[src/rtl/led_scan_ctrl.sv]
// rtl/led_scan_ctrl.sv - four-digit multiplexed LED scan controller with frame-aligned data update
// Optional leading-zero blanking: define SCAN_LZB_EN.
module led_scan_ctrl #(
    parameter int SLOT_CYC = 1000,
    parameter int DEAD_CYC = 8
) (
    input  logic        clk,
    input  logic        reset,
    input  logic        load,
    input  logic [15:0] data_in,
    output logic [3:0]  char,
    output logic [3:0]  anode,
    output logic [1:0]  digit_idx,
    output logic        frame_done,
    output logic        pending
);

    localparam int CW = $clog2(SLOT_CYC);
    localparam logic [CW-1:0] CNT_LAST = CW'(SLOT_CYC - 1);
    localparam logic [CW-1:0] CNT_ON   = CW'(DEAD_CYC);

    typedef enum logic {
        ST_DEAD = 1'b0,
        ST_ON   = 1'b1
    } state_t;

    logic [CW-1:0] cnt_q, cnt_d;
    logic [1:0]    idx_q, idx_d;
    state_t        state_q, state_d;
    logic [15:0]   disp_q, disp_d;
    logic [15:0]   shadow_q, shadow_d;
    logic          pending_q, pending_d;
    logic          frame_done_q, frame_done_d;
    logic [3:0]    anode_q, anode_d;
    logic [3:0]    char_q, char_d;
    logic          wrap;
    logic          boundary;

    function automatic logic [3:0] digit_code(input logic [15:0] v, input logic [1:0] i);
        logic [3:0] nib;
        logic       blank;
        case (i)
            2'd0:    nib = v[3:0];
            2'd1:    nib = v[7:4];
            2'd2:    nib = v[11:8];
            default: nib = v[15:12];
        endcase
`ifdef SCAN_LZB_EN
        // A digit is blanked only if it and every digit above it are zero.
        blank = ((i == 2'd3) && (v[15:12] == 4'h0)) ||
                ((i == 2'd2) && (v[15:8]  == 8'h00)) ||
                ((i == 2'd1) && (v[15:4]  == 12'h000));
`else
        blank = 1'b0;
`endif
        return blank ? 4'b1111 : nib;
    endfunction

    // Registered outputs are computed from next-state so they line up with cnt/idx.
    always_comb begin
        wrap      = (cnt_q == CNT_LAST);
        boundary  = wrap && (idx_q == 2'd3);
        cnt_d     = wrap ? '0 : cnt_q + 1'b1;
        idx_d     = wrap ? idx_q + 2'd1 : idx_q;
        disp_d    = disp_q;
        shadow_d  = load ? data_in : shadow_q;
        pending_d = pending_q;
        if (boundary) begin
            if (load) begin
                disp_d = data_in;
            end else if (pending_q) begin
                disp_d = shadow_q;
            end
            pending_d = 1'b0;
        end else if (load) begin
            pending_d = 1'b1;
        end
        state_d      = (cnt_d < CNT_ON) ? ST_DEAD : ST_ON;
        anode_d      = (state_d == ST_ON) ? ~(4'b0001 << idx_d) : 4'b1111;
        char_d       = digit_code(disp_d, idx_d);
        frame_done_d = (idx_d == 2'd3) && (cnt_d == CNT_LAST);
    end

    always_ff @(posedge clk) begin
        if (!reset) begin
            cnt_q        <= '0;
            idx_q        <= 2'd0;
            state_q      <= ST_DEAD;
            disp_q       <= 16'hBBBB;
            shadow_q     <= 16'h0000;
            pending_q    <= 1'b0;
            frame_done_q <= 1'b0;
            anode_q      <= 4'b1111;
            char_q       <= 4'b1011;
        end else begin
            cnt_q        <= cnt_d;
            idx_q        <= idx_d;
            state_q      <= state_d;
            disp_q       <= disp_d;
            shadow_q     <= shadow_d;
            pending_q    <= pending_d;
            frame_done_q <= frame_done_d;
            anode_q      <= (state_d == ST_ON) ? anode_d : 4'b1111;
            char_q       <= char_d;
        end
    end

    assign char       = char_q;
    assign anode      = (state_q == ST_ON) ? anode_q : 4'b1111;
    assign digit_idx  = idx_q;
    assign frame_done = frame_done_q;
    assign pending    = pending_q;

endmodule

[config.mk]
export PLATFORM = asap7
export DESIGN_NAME = led_scan_ctrl
export DESIGN_NICKNAME = d
export VERILOG_FILES = /design/src/rtl/led_scan_ctrl.sv
export SDC_FILE = /design/constraint.sdc
export NUM_CORES = 1
export LEC_CHECK = 0
export BUFFER_PORTS_ARGS = -buffer_cell BUFx2_ASAP7_75t_R
export CAP_MARGIN = 20
export CORE_UTILIZATION = 42
export CORNER = BC
export DETAILED_ROUTE_END_ITERATION = 6
export GPL_TIMING_DRIVEN = 0
export PLACE_DENSITY_LB_ADDON = 0.2
export SETUP_SLACK_MARGIN = 30.0
export SKIP_CTS_REPAIR_TIMING = 1
export SYNTH_ARGS = -nofsm -noshare
export SYNTH_HDL_FRONTEND = slang
export SYNTH_SLANG_ARGS = --single-unit
export TNS_END_PERCENT = 30
[constraint.sdc]
# times in ps, capacitances in fF
create_clock -name clk -period 220 [get_ports clk]
set_clock_uncertainty 10 [all_clocks]
set_input_delay 22 -clock clk [delete_from_list [all_inputs] [get_ports clk]]
set_output_delay 22 -clock clk [all_outputs]
set_load 0.5 [all_outputs]
==> results_dict.tcl, run 1 <==
set metrics [dict create \
    status "complete, but fails checks" \
    violations "negative setup slack" \
    p_leak_nw 32.1 \
    clockBufferDepth 2 \
    drc_errors 0 \
    drt_wl_total_um 657 \
    grt_pass1_vias 2314 \
    synth_top_cells_by_area "DFFHQNx1 (43%), NAND2x1 (12%), OAI21x1 (5.3%), AND2x2 (4.2%), AND3x1 (3.5%)" \
    cts_buffers 5 \
    die_w_um 11.5 \
    path_max_fanout 7 \
    place_area_um2 42.0 \
    drive_gt1_frac 0.468 \
    syn_avg_cell_area_um2 0.135 \
    ys_ff_latch 55 \
    endpoint_kind "register" \
    post-route-min-period_ps 232 \
    grt-ovfl-total 0 \
    worstSetupStartpointType "register" \
    yosys.area_share.simple 0.323 \
    synth_fp_nets 298 \
    synth_top_cell_by_area "DFFHQNx1" \
    synth_most_common_cell "DFFHQNx1" \
    ys_warn_count 1 \
    fillers 500 \
    required_ps 244 \
    area_growth_pct 24.8 \
    vias 2608 \
    setup_viol 10 \
    ys_async_sr_fraction 0 \
    placementRows 34 \
    worstSetupPathType "register to register" \
    grtUsageTotal 0.0604 \
    port-buffer-count 30 \
    grt_max_degree 17 \
    grt_pass1_wl_um 1050 \
    start_util 0.436 \
    htree_levels 2 \
    yosys-top-cells-count "DFFHQNx1 (55), NAND2x1 (50), INVx1 (20)" \
    drt_iter0_drc 60 \
    period_share 1.05 \
    cts_tree "done" \
    core_region_area_um2 86.3 \
    finish.utilization 0.544 \
    p_per_area_nw_per_um2 14100 \
    drv_slew 0 \
    yosys.area_share.adder 0 \
    clkLatencyLatePin_ps 44 \
    synth_top_area_share 0.427 \
    antenna_left 0 \
    worstMarginPinSlew_ps 47.8 \
    syn_inst 279 \
    diodes 0 \
    synth_xor_area_frac 0.0171 \
    clock-sinks 55 \
    synth_cell_types 41 \
    setup_ws_ps -11.7 \
    synth_area_um2 37.6 \
    max_freq_ghz 4.32 \
    root_buffer "BUFx2" \
    gp_congestion 0.518 \
    dieArea_um2 131 \
    hold_viol 0 \
    critPathArrivalTime_ps 256 \
    die_h_um 11.5 \
    final_area_um2 46.9 \
    hp-class "primary input to register" \
    ir_drop_uv 4690 \
    ys.flop_type "DFFHQNx1" \
    vias_per_cell 6.02 \
    slew_headroom 0.851 \
    fin_nets 383 \
    dr.pass1.iters 3 \
    hpwl_um 476 \
    ios 31 \
    synth-compound-area-share 0.170 \
    route.detailed.wl_per_inst_um 1.52 \
    rsz0062_at_grt "true" \
    synth-seq-area-share 0.427 \
    synth_comb_area_leader "simple AND/OR/NAND/NOR gates" \
    maxCapViolations 0 \
    path_clk_slew_ps 38 \
]
-- metrics by stage --
| stage | TNS [ps] | instances | power, mW | setup WS, ps | hold WS [ps] |
|---|---|---|---|---|---|
| final | -75.7 | 433 | 0.660 | -11.7 | 2.86 |
| after global routing | -121 | 433 | 0.675 | -16.4 | 2.26 |
| after CTS | -162 | 385 | 0.649 | -25.4 | -20.5 |
| after detailed placement | -132 | 377 | 0.463 | -22.8 | 29.5 |
| after global placement | -125 | 377 | 0.463 | -22.4 | 29.3 |
| after floorplan | -43.8 | 279 | 0.449 | -12.9 | 13.9 |
-- critical path: stages (launching register included) --
cell	delay, ps
DFFHQNx2	54
OR3x1	26
BUFx6f	15
OR2x6	20
OAI21x1	25
AND3x4	26
AND4x1	23
AND5x2	23
-- flip-flops by register name (all words and copies together), names as in the netlist --
name        flops
char            4
frame_done      1
cnt_q          10
digit_idx       2
anode_q         4
disp_q         16
shadow_q       16
pending         1
state_q         1
-- cells by family (layout without fill, tap and decap cells) --
| family | Yosys count | count (layout) |
|---|---|---|
| XOR/XNOR | 4 | 4 |
| AO/OA/AOI/OAI | 54 | 54 |
| flip-flops | 55 | 55 |
| buffers and inverters | 38 | 124 |
| AND/OR/NAND/NOR | 128 | 128 |
-- routing by layer --
metal	track usage	up-vias	routed length [µm]
M1	-	1099	-
M2	0.153	1385	294
M3	0.106	103	297
M4	0.0135	21	42
M5	0.0252	0	22
M6	0	0	0
M7	0	-	0
-- path summary, 6_finish.rpt --
path,from,to,slack [ps],cells past startpoint
max,cnt_q[0]$_SDFF_PN0_,frame_done$_SDFF_PN0_,-12,7
min,data_in[3],shadow_q[3]$_SDFFE_PN0P_,3,5
max reg2reg,cnt_q[0]$_SDFF_PN0_,frame_done$_SDFF_PN0_,-12,7
min reg2reg,shadow_q[4]$_SDFFE_PN0P_,shadow_q[4]$_SDFFE_PN0P_,34,3
-- power by group --
part / internal, mW / switching (mW) / leakage, nW
Combinational: 0.0375 / 0.0352 / 23.1
Clock: 0.0759 / 0.120 / 0.582
Sequential: 0.385 / 0.00580 / 8.40
Total: 0.499 / 0.161 / 32.1
-- layout make-up --
| class | count | area [µm²] | share of cell area |
|---|---|---|---|
| Buffer | 17 | 1.59 | 0.0339 |
| Clock buffer | 7 | 0.714 | 0.0152 |
| Clock inverter | 1 | 0.0729 | 0.00155 |
| Inverter | 21 | 0.933 | 0.0199 |
| Multi-Input combinational cell | 186 | 19.5 | 0.416 |
| Sequential cell | 55 | 16.1 | 0.343 |
| Tap cell | 68 | 1.98 | 0.0423 |
| Timing Repair Buffer | 78 | 6.01 | 0.128 |
-- layout by cell type, fill, tap and decap left out, types with 2 or more instances in the layout --
cell type and count:
BUFx2 74, DFFHQNx1 50, NAND2x1 48, BUFx3 21, INVx1 20, AND2x2 18
OAI21x1 17, AND3x1 14, NOR2x1 14, AO21x1 13, OA21x2 7, OA211x2 7
OR2x2 6, BUFx6f 5, DFFHQNx2 5, OR4x2 4, OR3x1 3, AND4x1 3
OR3x2 2, AND3x4 2, AO32x1 2, NAND2x2 2, OA31x2 2, NAND3x1 2
OR5x1 2, XNOR2x2 2, XOR2x2 2
Note: power is estimated with default switching activity, not from simulation.
==> inputs of run 2 (changes only) <==
- REMOVE_ABC_BUFFERS: unset -> 1
==> run 2 against run 1 <==
Effect of this change:
- the flow still finishes with violations (negative setup slack)
- non-clock buffer count shrank 13
- count of clock-buffer cells in the layout down 1
- worst setup slack got worse by 4.8 ps
- maximum frequency shrank 2.0%
- flip-flop and latch count stayed put
- register-to-register slack got worse by 5 ps
- core utilization is 0.24 points lower
==> results_dict.tcl, run 2 (synthesis gave the netlist of run 1 again) <==
set metrics [dict create \
    route.detailed.wl_per_inst_um 1.43 \
    route.m4.wl_um 34 \
    final_common_cell "BUFx2" \
    post-route-min-period_ps 236 \
    p_per_area_nw_per_um2 14700 \
    root_buffer "BUFx2" \
    hold_viol 0 \
    die_w_um 11.5 \
    vias_per_cell 5.97 \
    top_layer_used "M5" \
    cp-startpoint "cnt_q[0]$_SDFF_PN0_" \
    final_cell_mix "BUFx2 (63), DFFHQNx1 (47), NAND2x1 (45)" \
    combinationalPowerShare 0.103 \
    grt_max_degree 31 \
    cp_slowest_cell "DFFHQNx2" \
    path_buf_inv 2 \
    grt-ovfl-total 0 \
    setup_ws_ps -16.5 \
    placementRows 34 \
    p_leak_nw 31.8 \
    slew_headroom 0.543 \
    path_cells "OR3x2, OR2x6, OAI21x1, BUFx6f, BUFx6f, OAI21x1, AO33x2, OA31x2" \
    rsz0062_at_grt "true" \
    dr_wl_m3_um 269 \
    grt_pass1_wl_um 948 \
    dr.pass1.iters 3 \
    worstHoldStart "reset" \
    antenna_left 0 \
    port-buffer-count 30 \
    ios 31 \
    max_freq_ghz 4.23 \
    drt_iter0_drc 34 \
    grtUsageTotal 0.0542 \
    period_share 1.07 \
    path_max_fanout 8 \
    critPathArrivalTime_ps 271 \
    drt_wl_total_um 600 \
    clkLatencyLatePin_ps 43 \
    worstSetupPathType "register to register" \
    area_growth_pct 24.3 \
    maxCapViolations 0 \
    diodes 0 \
    drt-m2-wl_um 276 \
    clkPwrFrac 0.326 \
    switching_share 0.240 \
    status "complete, but fails checks" \
    drv_slew 0 \
    cts_buffers 5 \
    htree_levels 2 \
    clockBufferDepth 2 \
    worstMarginPinSlew_ps 146 \
    cts_tree "done" \
    r2r-start "cnt_q[0]$_SDFF_PN0_" \
    slowest_delay_ps 53 \
    hpwl_um 400 \
    totalNegativeSetupSlack_ps -123 \
    fillers 456 \
    violations "negative setup slack" \
    grt_pass1_vias 2107 \
    drc_errors 0 \
    p_switching_mw 0.165 \
    p_int_mw 0.520 \
    clock-sinks 55 \
    core_region_area_um2 86.3 \
    r2r_setup_slack_ps -16 \
    required_ps 255 \
    worstSetupStartpointType "register" \
    seqPwrFrac 0.571 \
    finish.utilization 0.542 \
    vias 2515 \
    gp_congestion 0.509 \
    reg_top3 "disp_q x16, shadow_q x16, cnt_q x10" \
    ir_drop_uv 5700 \
    endpoint_kind "register" \
    path_delay_family "compound AO/OA/AOI/OAI gates" \
    path_clk_slew_ps 37 \
    drive_gt1_frac 0.473 \
    fin_nets 371 \
    start_util 0.436 \
    hp-class "primary input to register" \
    die_h_um 11.5 \
    regArea_um2 16.2 \
    dieArea_um2 131 \
    setup_viol 10 \
    multiInputGateArea_um2 20.0 \
]
## run 2: power groups by stage
stage	sequential, mW	clock (mW)	combinational (mW)
floorplan	0.405	0	0.0401
global placement	0.406	0	0.0552
detailed placement	0.406	0	0.0557
CTS	0.391	0.226	0.0560
global route	0.392	0.236	0.0748
finish	0.391	0.223	0.0708
## run 2: worst register-to-register path, stage by stage (launching register included)
cell and delay, ps:
DFFHQNx2 53, OR3x2 37, OR2x6 26, OAI21x1 17
BUFx6f 18, BUFx6f 12, OAI21x1 14, AO33x2 34
OA31x2 17
## run 2: layer usage
metal,vias to the layer above,GRT usage
M1,1076,-
M2,1333,0.134
M3,89,0.0961
M4,17,0.0168
M5,0,0.0199
M6,0,0
M7,-,0
## run 2: through the flow
| stage | worst slack, ps | hold WS [ps] | instance area, µm² | cells | total power [mW] |
|---|---|---|---|---|---|
| detailed placement | -80.5 | 29.7 | 40.6 | 361 | 0.461 |
| CTS | -69.5 | -20.9 | 41.5 | 369 | 0.673 |
| floorplan | -95.7 | 7.72 | 36.1 | 262 | 0.445 |
| global placement | -141 | 29.4 | 40.3 | 360 | 0.461 |
| global route | -21.2 | 0.587 | 46.7 | 421 | 0.702 |
| finish | -16.5 | 0.426 | 46.7 | 421 | 0.685 |
## run 2: area by class of cell
type | instances | share of cell area
inverter | 21 | 0.0200
clock inverter | 2 | 0.00312
timing repair buffer | 82 | 0.143
clock buffer | 6 | 0.0172
multi-input combinational | 187 | 0.429
sequential | 55 | 0.346
tap | 68 | 0.0424
## run 2: path summary, 6_finish.rpt
check,endpoint,depth (start not counted)
max reg2reg,char[3]$_SDFF_PN1_,8
max,char[3]$_SDFF_PN1_,8
min reg2reg,shadow_q[8]$_SDFFE_PN0P_,3
min,disp_q[4]$_SDFF_PN1_,2
==> inputs of run 3 (changes only) <==
- BUFFER_PORTS_ARGS: -buffer_cell BUFx2_ASAP7_75t_R -> -buffer_cell BUFx4_ASAP7_75t_R
- clock period: 220 -> 215 ps (I/O delays scaled with it)
==> run 3 against run 2 <==
Effect of this change:
- the run still ends with negative setup slack unresolved
- design area increased by 3.6%
- die area unchanged
- count of clock-buffer cells in the layout unchanged
- sequential share of layout area decreased by 1.2 points
- clock power increased by 2%
- worst setup slack improved by 2.4 ps
- first-iteration DRC count increased by 85%
- combinational power increased by 14%
- flip-flop and latch count unchanged
==> results_dict.tcl, run 3 (synthesis gave the netlist of run 1 again) <==
set metrics [dict create \
    violations "negative setup slack" \
    route.detailed.wl_per_inst_um 1.50 \
    status "complete, but fails checks" \
    drc_errors 0 \
    holdWs_ps 2.95 \
    drt_wl_total_um 643 \
    drv_slew 0 \
    r2r_setup_slack_ps -14 \
    critPathArrivalTime_ps 263 \
    required_ps 249 \
    reg_top3 "disp_q x16, shadow_q x16, cnt_q x10" \
    ios 31 \
    clock-sinks 55 \
    die_w_um 11.5 \
    setup_ws_ps -14.1 \
    area_growth_pct 28.7 \
    post-route-min-period_ps 229 \
    grt_max_degree 31 \
    place_area_um2 41.5 \
    grt-ovfl-total 0 \
    grtUsageTotal 0.0543 \
    worstSetupStartpointType "register" \
    final_cell_mix "NAND2x1 (49), DFFHQNx1 (48), BUFx2 (34)" \
    final_common_cell "NAND2x1" \
    gp_congestion 0.516 \
    root_buffer "BUFx2" \
    antenna_left 0 \
    endpoint_kind "register" \
    totalNegativeSetupSlack_ps -146 \
    start_util 0.436 \
    setup_viol 15 \
    clkLatencyLatePin_ps 45 \
    vias_per_cell 5.99 \
    reg2regPathDepth 6 \
    diodes 0 \
    hpwl_um 408 \
    drt_iter0_drc 63 \
    maxCapViolations 0 \
    drive_gt1_frac 0.475 \
    htree_levels 2 \
    hold_end "pending$_SDFFE_PP0P_" \
    core_region_area_um2 86.3 \
    worstSetupPathType "register to register" \
    holdPathStages 3 \
    p_per_area_nw_per_um2 14700 \
    period_share 1.07 \
    dieArea_um2 131 \
    grt_pass1_wl_um 965 \
    final_area_um2 48.4 \
    vias 2575 \
    regToRegEndpoint "char[0]$_SDFF_PN1_" \
    dr_wl_m3_um 299 \
    ir_drop_uv 3970 \
    grt_pass1_vias 2182 \
    path_clk_slew_ps 36 \
    route.m4.wl_um 32 \
    fin_nets 380 \
    die_h_um 11.5 \
    hp-class "primary input to register" \
    drt-m2-wl_um 290 \
    clockBufferDepth 2 \
    worstMarginPinSlew_ps 143 \
    placementRows 34 \
    r2r-start "cnt_q[0]$_SDFF_PN0_" \
    port-buffer-count 30 \
    max_freq_ghz 4.37 \
    cts_buffers 5 \
    cts_tree "done" \
    dr.pass1.iters 2 \
    path_max_fanout 8 \
    p_leak_nw 34.3 \
    worstHoldStart "load" \
    rsz0062_at_grt "true" \
    slew_headroom 0.553 \
    post-place-ws_ps -90.5 \
    hold_viol 0 \
]
==> run 3: changes by cell type in the layout (fill, tap and decap cells not counted), moves of 3 or more <==
cell     before  now
BUFx3        20   27
NAND2x1      45   49
BUFx4         0   30
BUFx2        63   34
AND2x2       18   13
AND2x4        1    6
NAND2x2       6    3
==> run 3: per-stage QoR <==
stage,power [mW],cells,util
CTS,0.693,369,0.492
floorplan,0.456,262,-
global route,0.724,430,0.561
global placement,0.476,360,0.478
detailed placement,0.477,361,0.481
finish,0.709,430,0.561
==> run 3: worst max-delay path by stage <==
stage,end,slack (ps),cells after the start,from
5_1_grt,char[0]$_SDFF_PN1_,-20,8,cnt_q[0]$_SDFF_PN0_
4_1_cts,char[2]$_SDFF_PN0_,-74,6,cnt_q[0]$_SDFF_PN0_
6_report,char[0]$_SDFF_PN1_,-14,6,cnt_q[0]$_SDFF_PN0_
3_5_place_dp,char[2]$_SDFF_PN0_,-90,7,load
3_3_place_gp,char[2]$_SDFF_PN0_,-150,7,load
2_1_floorplan,char[2]$_SDFF_PN0_,-100,6,load
==> run 3: area by class of cell <==
| cell class | count | area (µm²) |
|---|---|---|
| Timing Repair Buffer | 90 | 8.24 |
| Tap cell | 68 | 1.98 |
| Fill cell | 463 | 37.9 |
| Sequential cell | 55 | 16.1 |
| Multi-Input combinational cell | 188 | 20.1 |
| Inverter | 21 | 0.933 |
| Clock inverter | 2 | 0.146 |
| Clock buffer | 6 | 0.802 |
==> run 3: per-layer routing <==
metal,GRT usage,up-vias,part of all wire
M7,0,-,0
M6,0,0,0
M5,0.0211,0,0.031
M4,0.0102,19,0.050
M3,0.0985,94,0.47
M2,0.137,1367,0.45
M1,-,1095,-
==> run 3: worst max-delay path: stages (launching register included) <==
cell	delay (ps)
DFFHQNx2	52
OR3x2	36
OR2x6	26
OR3x2	33
AND2x4	19
OA211x2	25
OR4x1	25
==> run 3: power by group <==
group / internal [mW] / switching, mW / leakage, nW
Clock: 0.100 / 0.128 / 0.772
Sequential: 0.394 / 0.00562 / 8.49
Combinational: 0.0450 / 0.0354 / 25.0
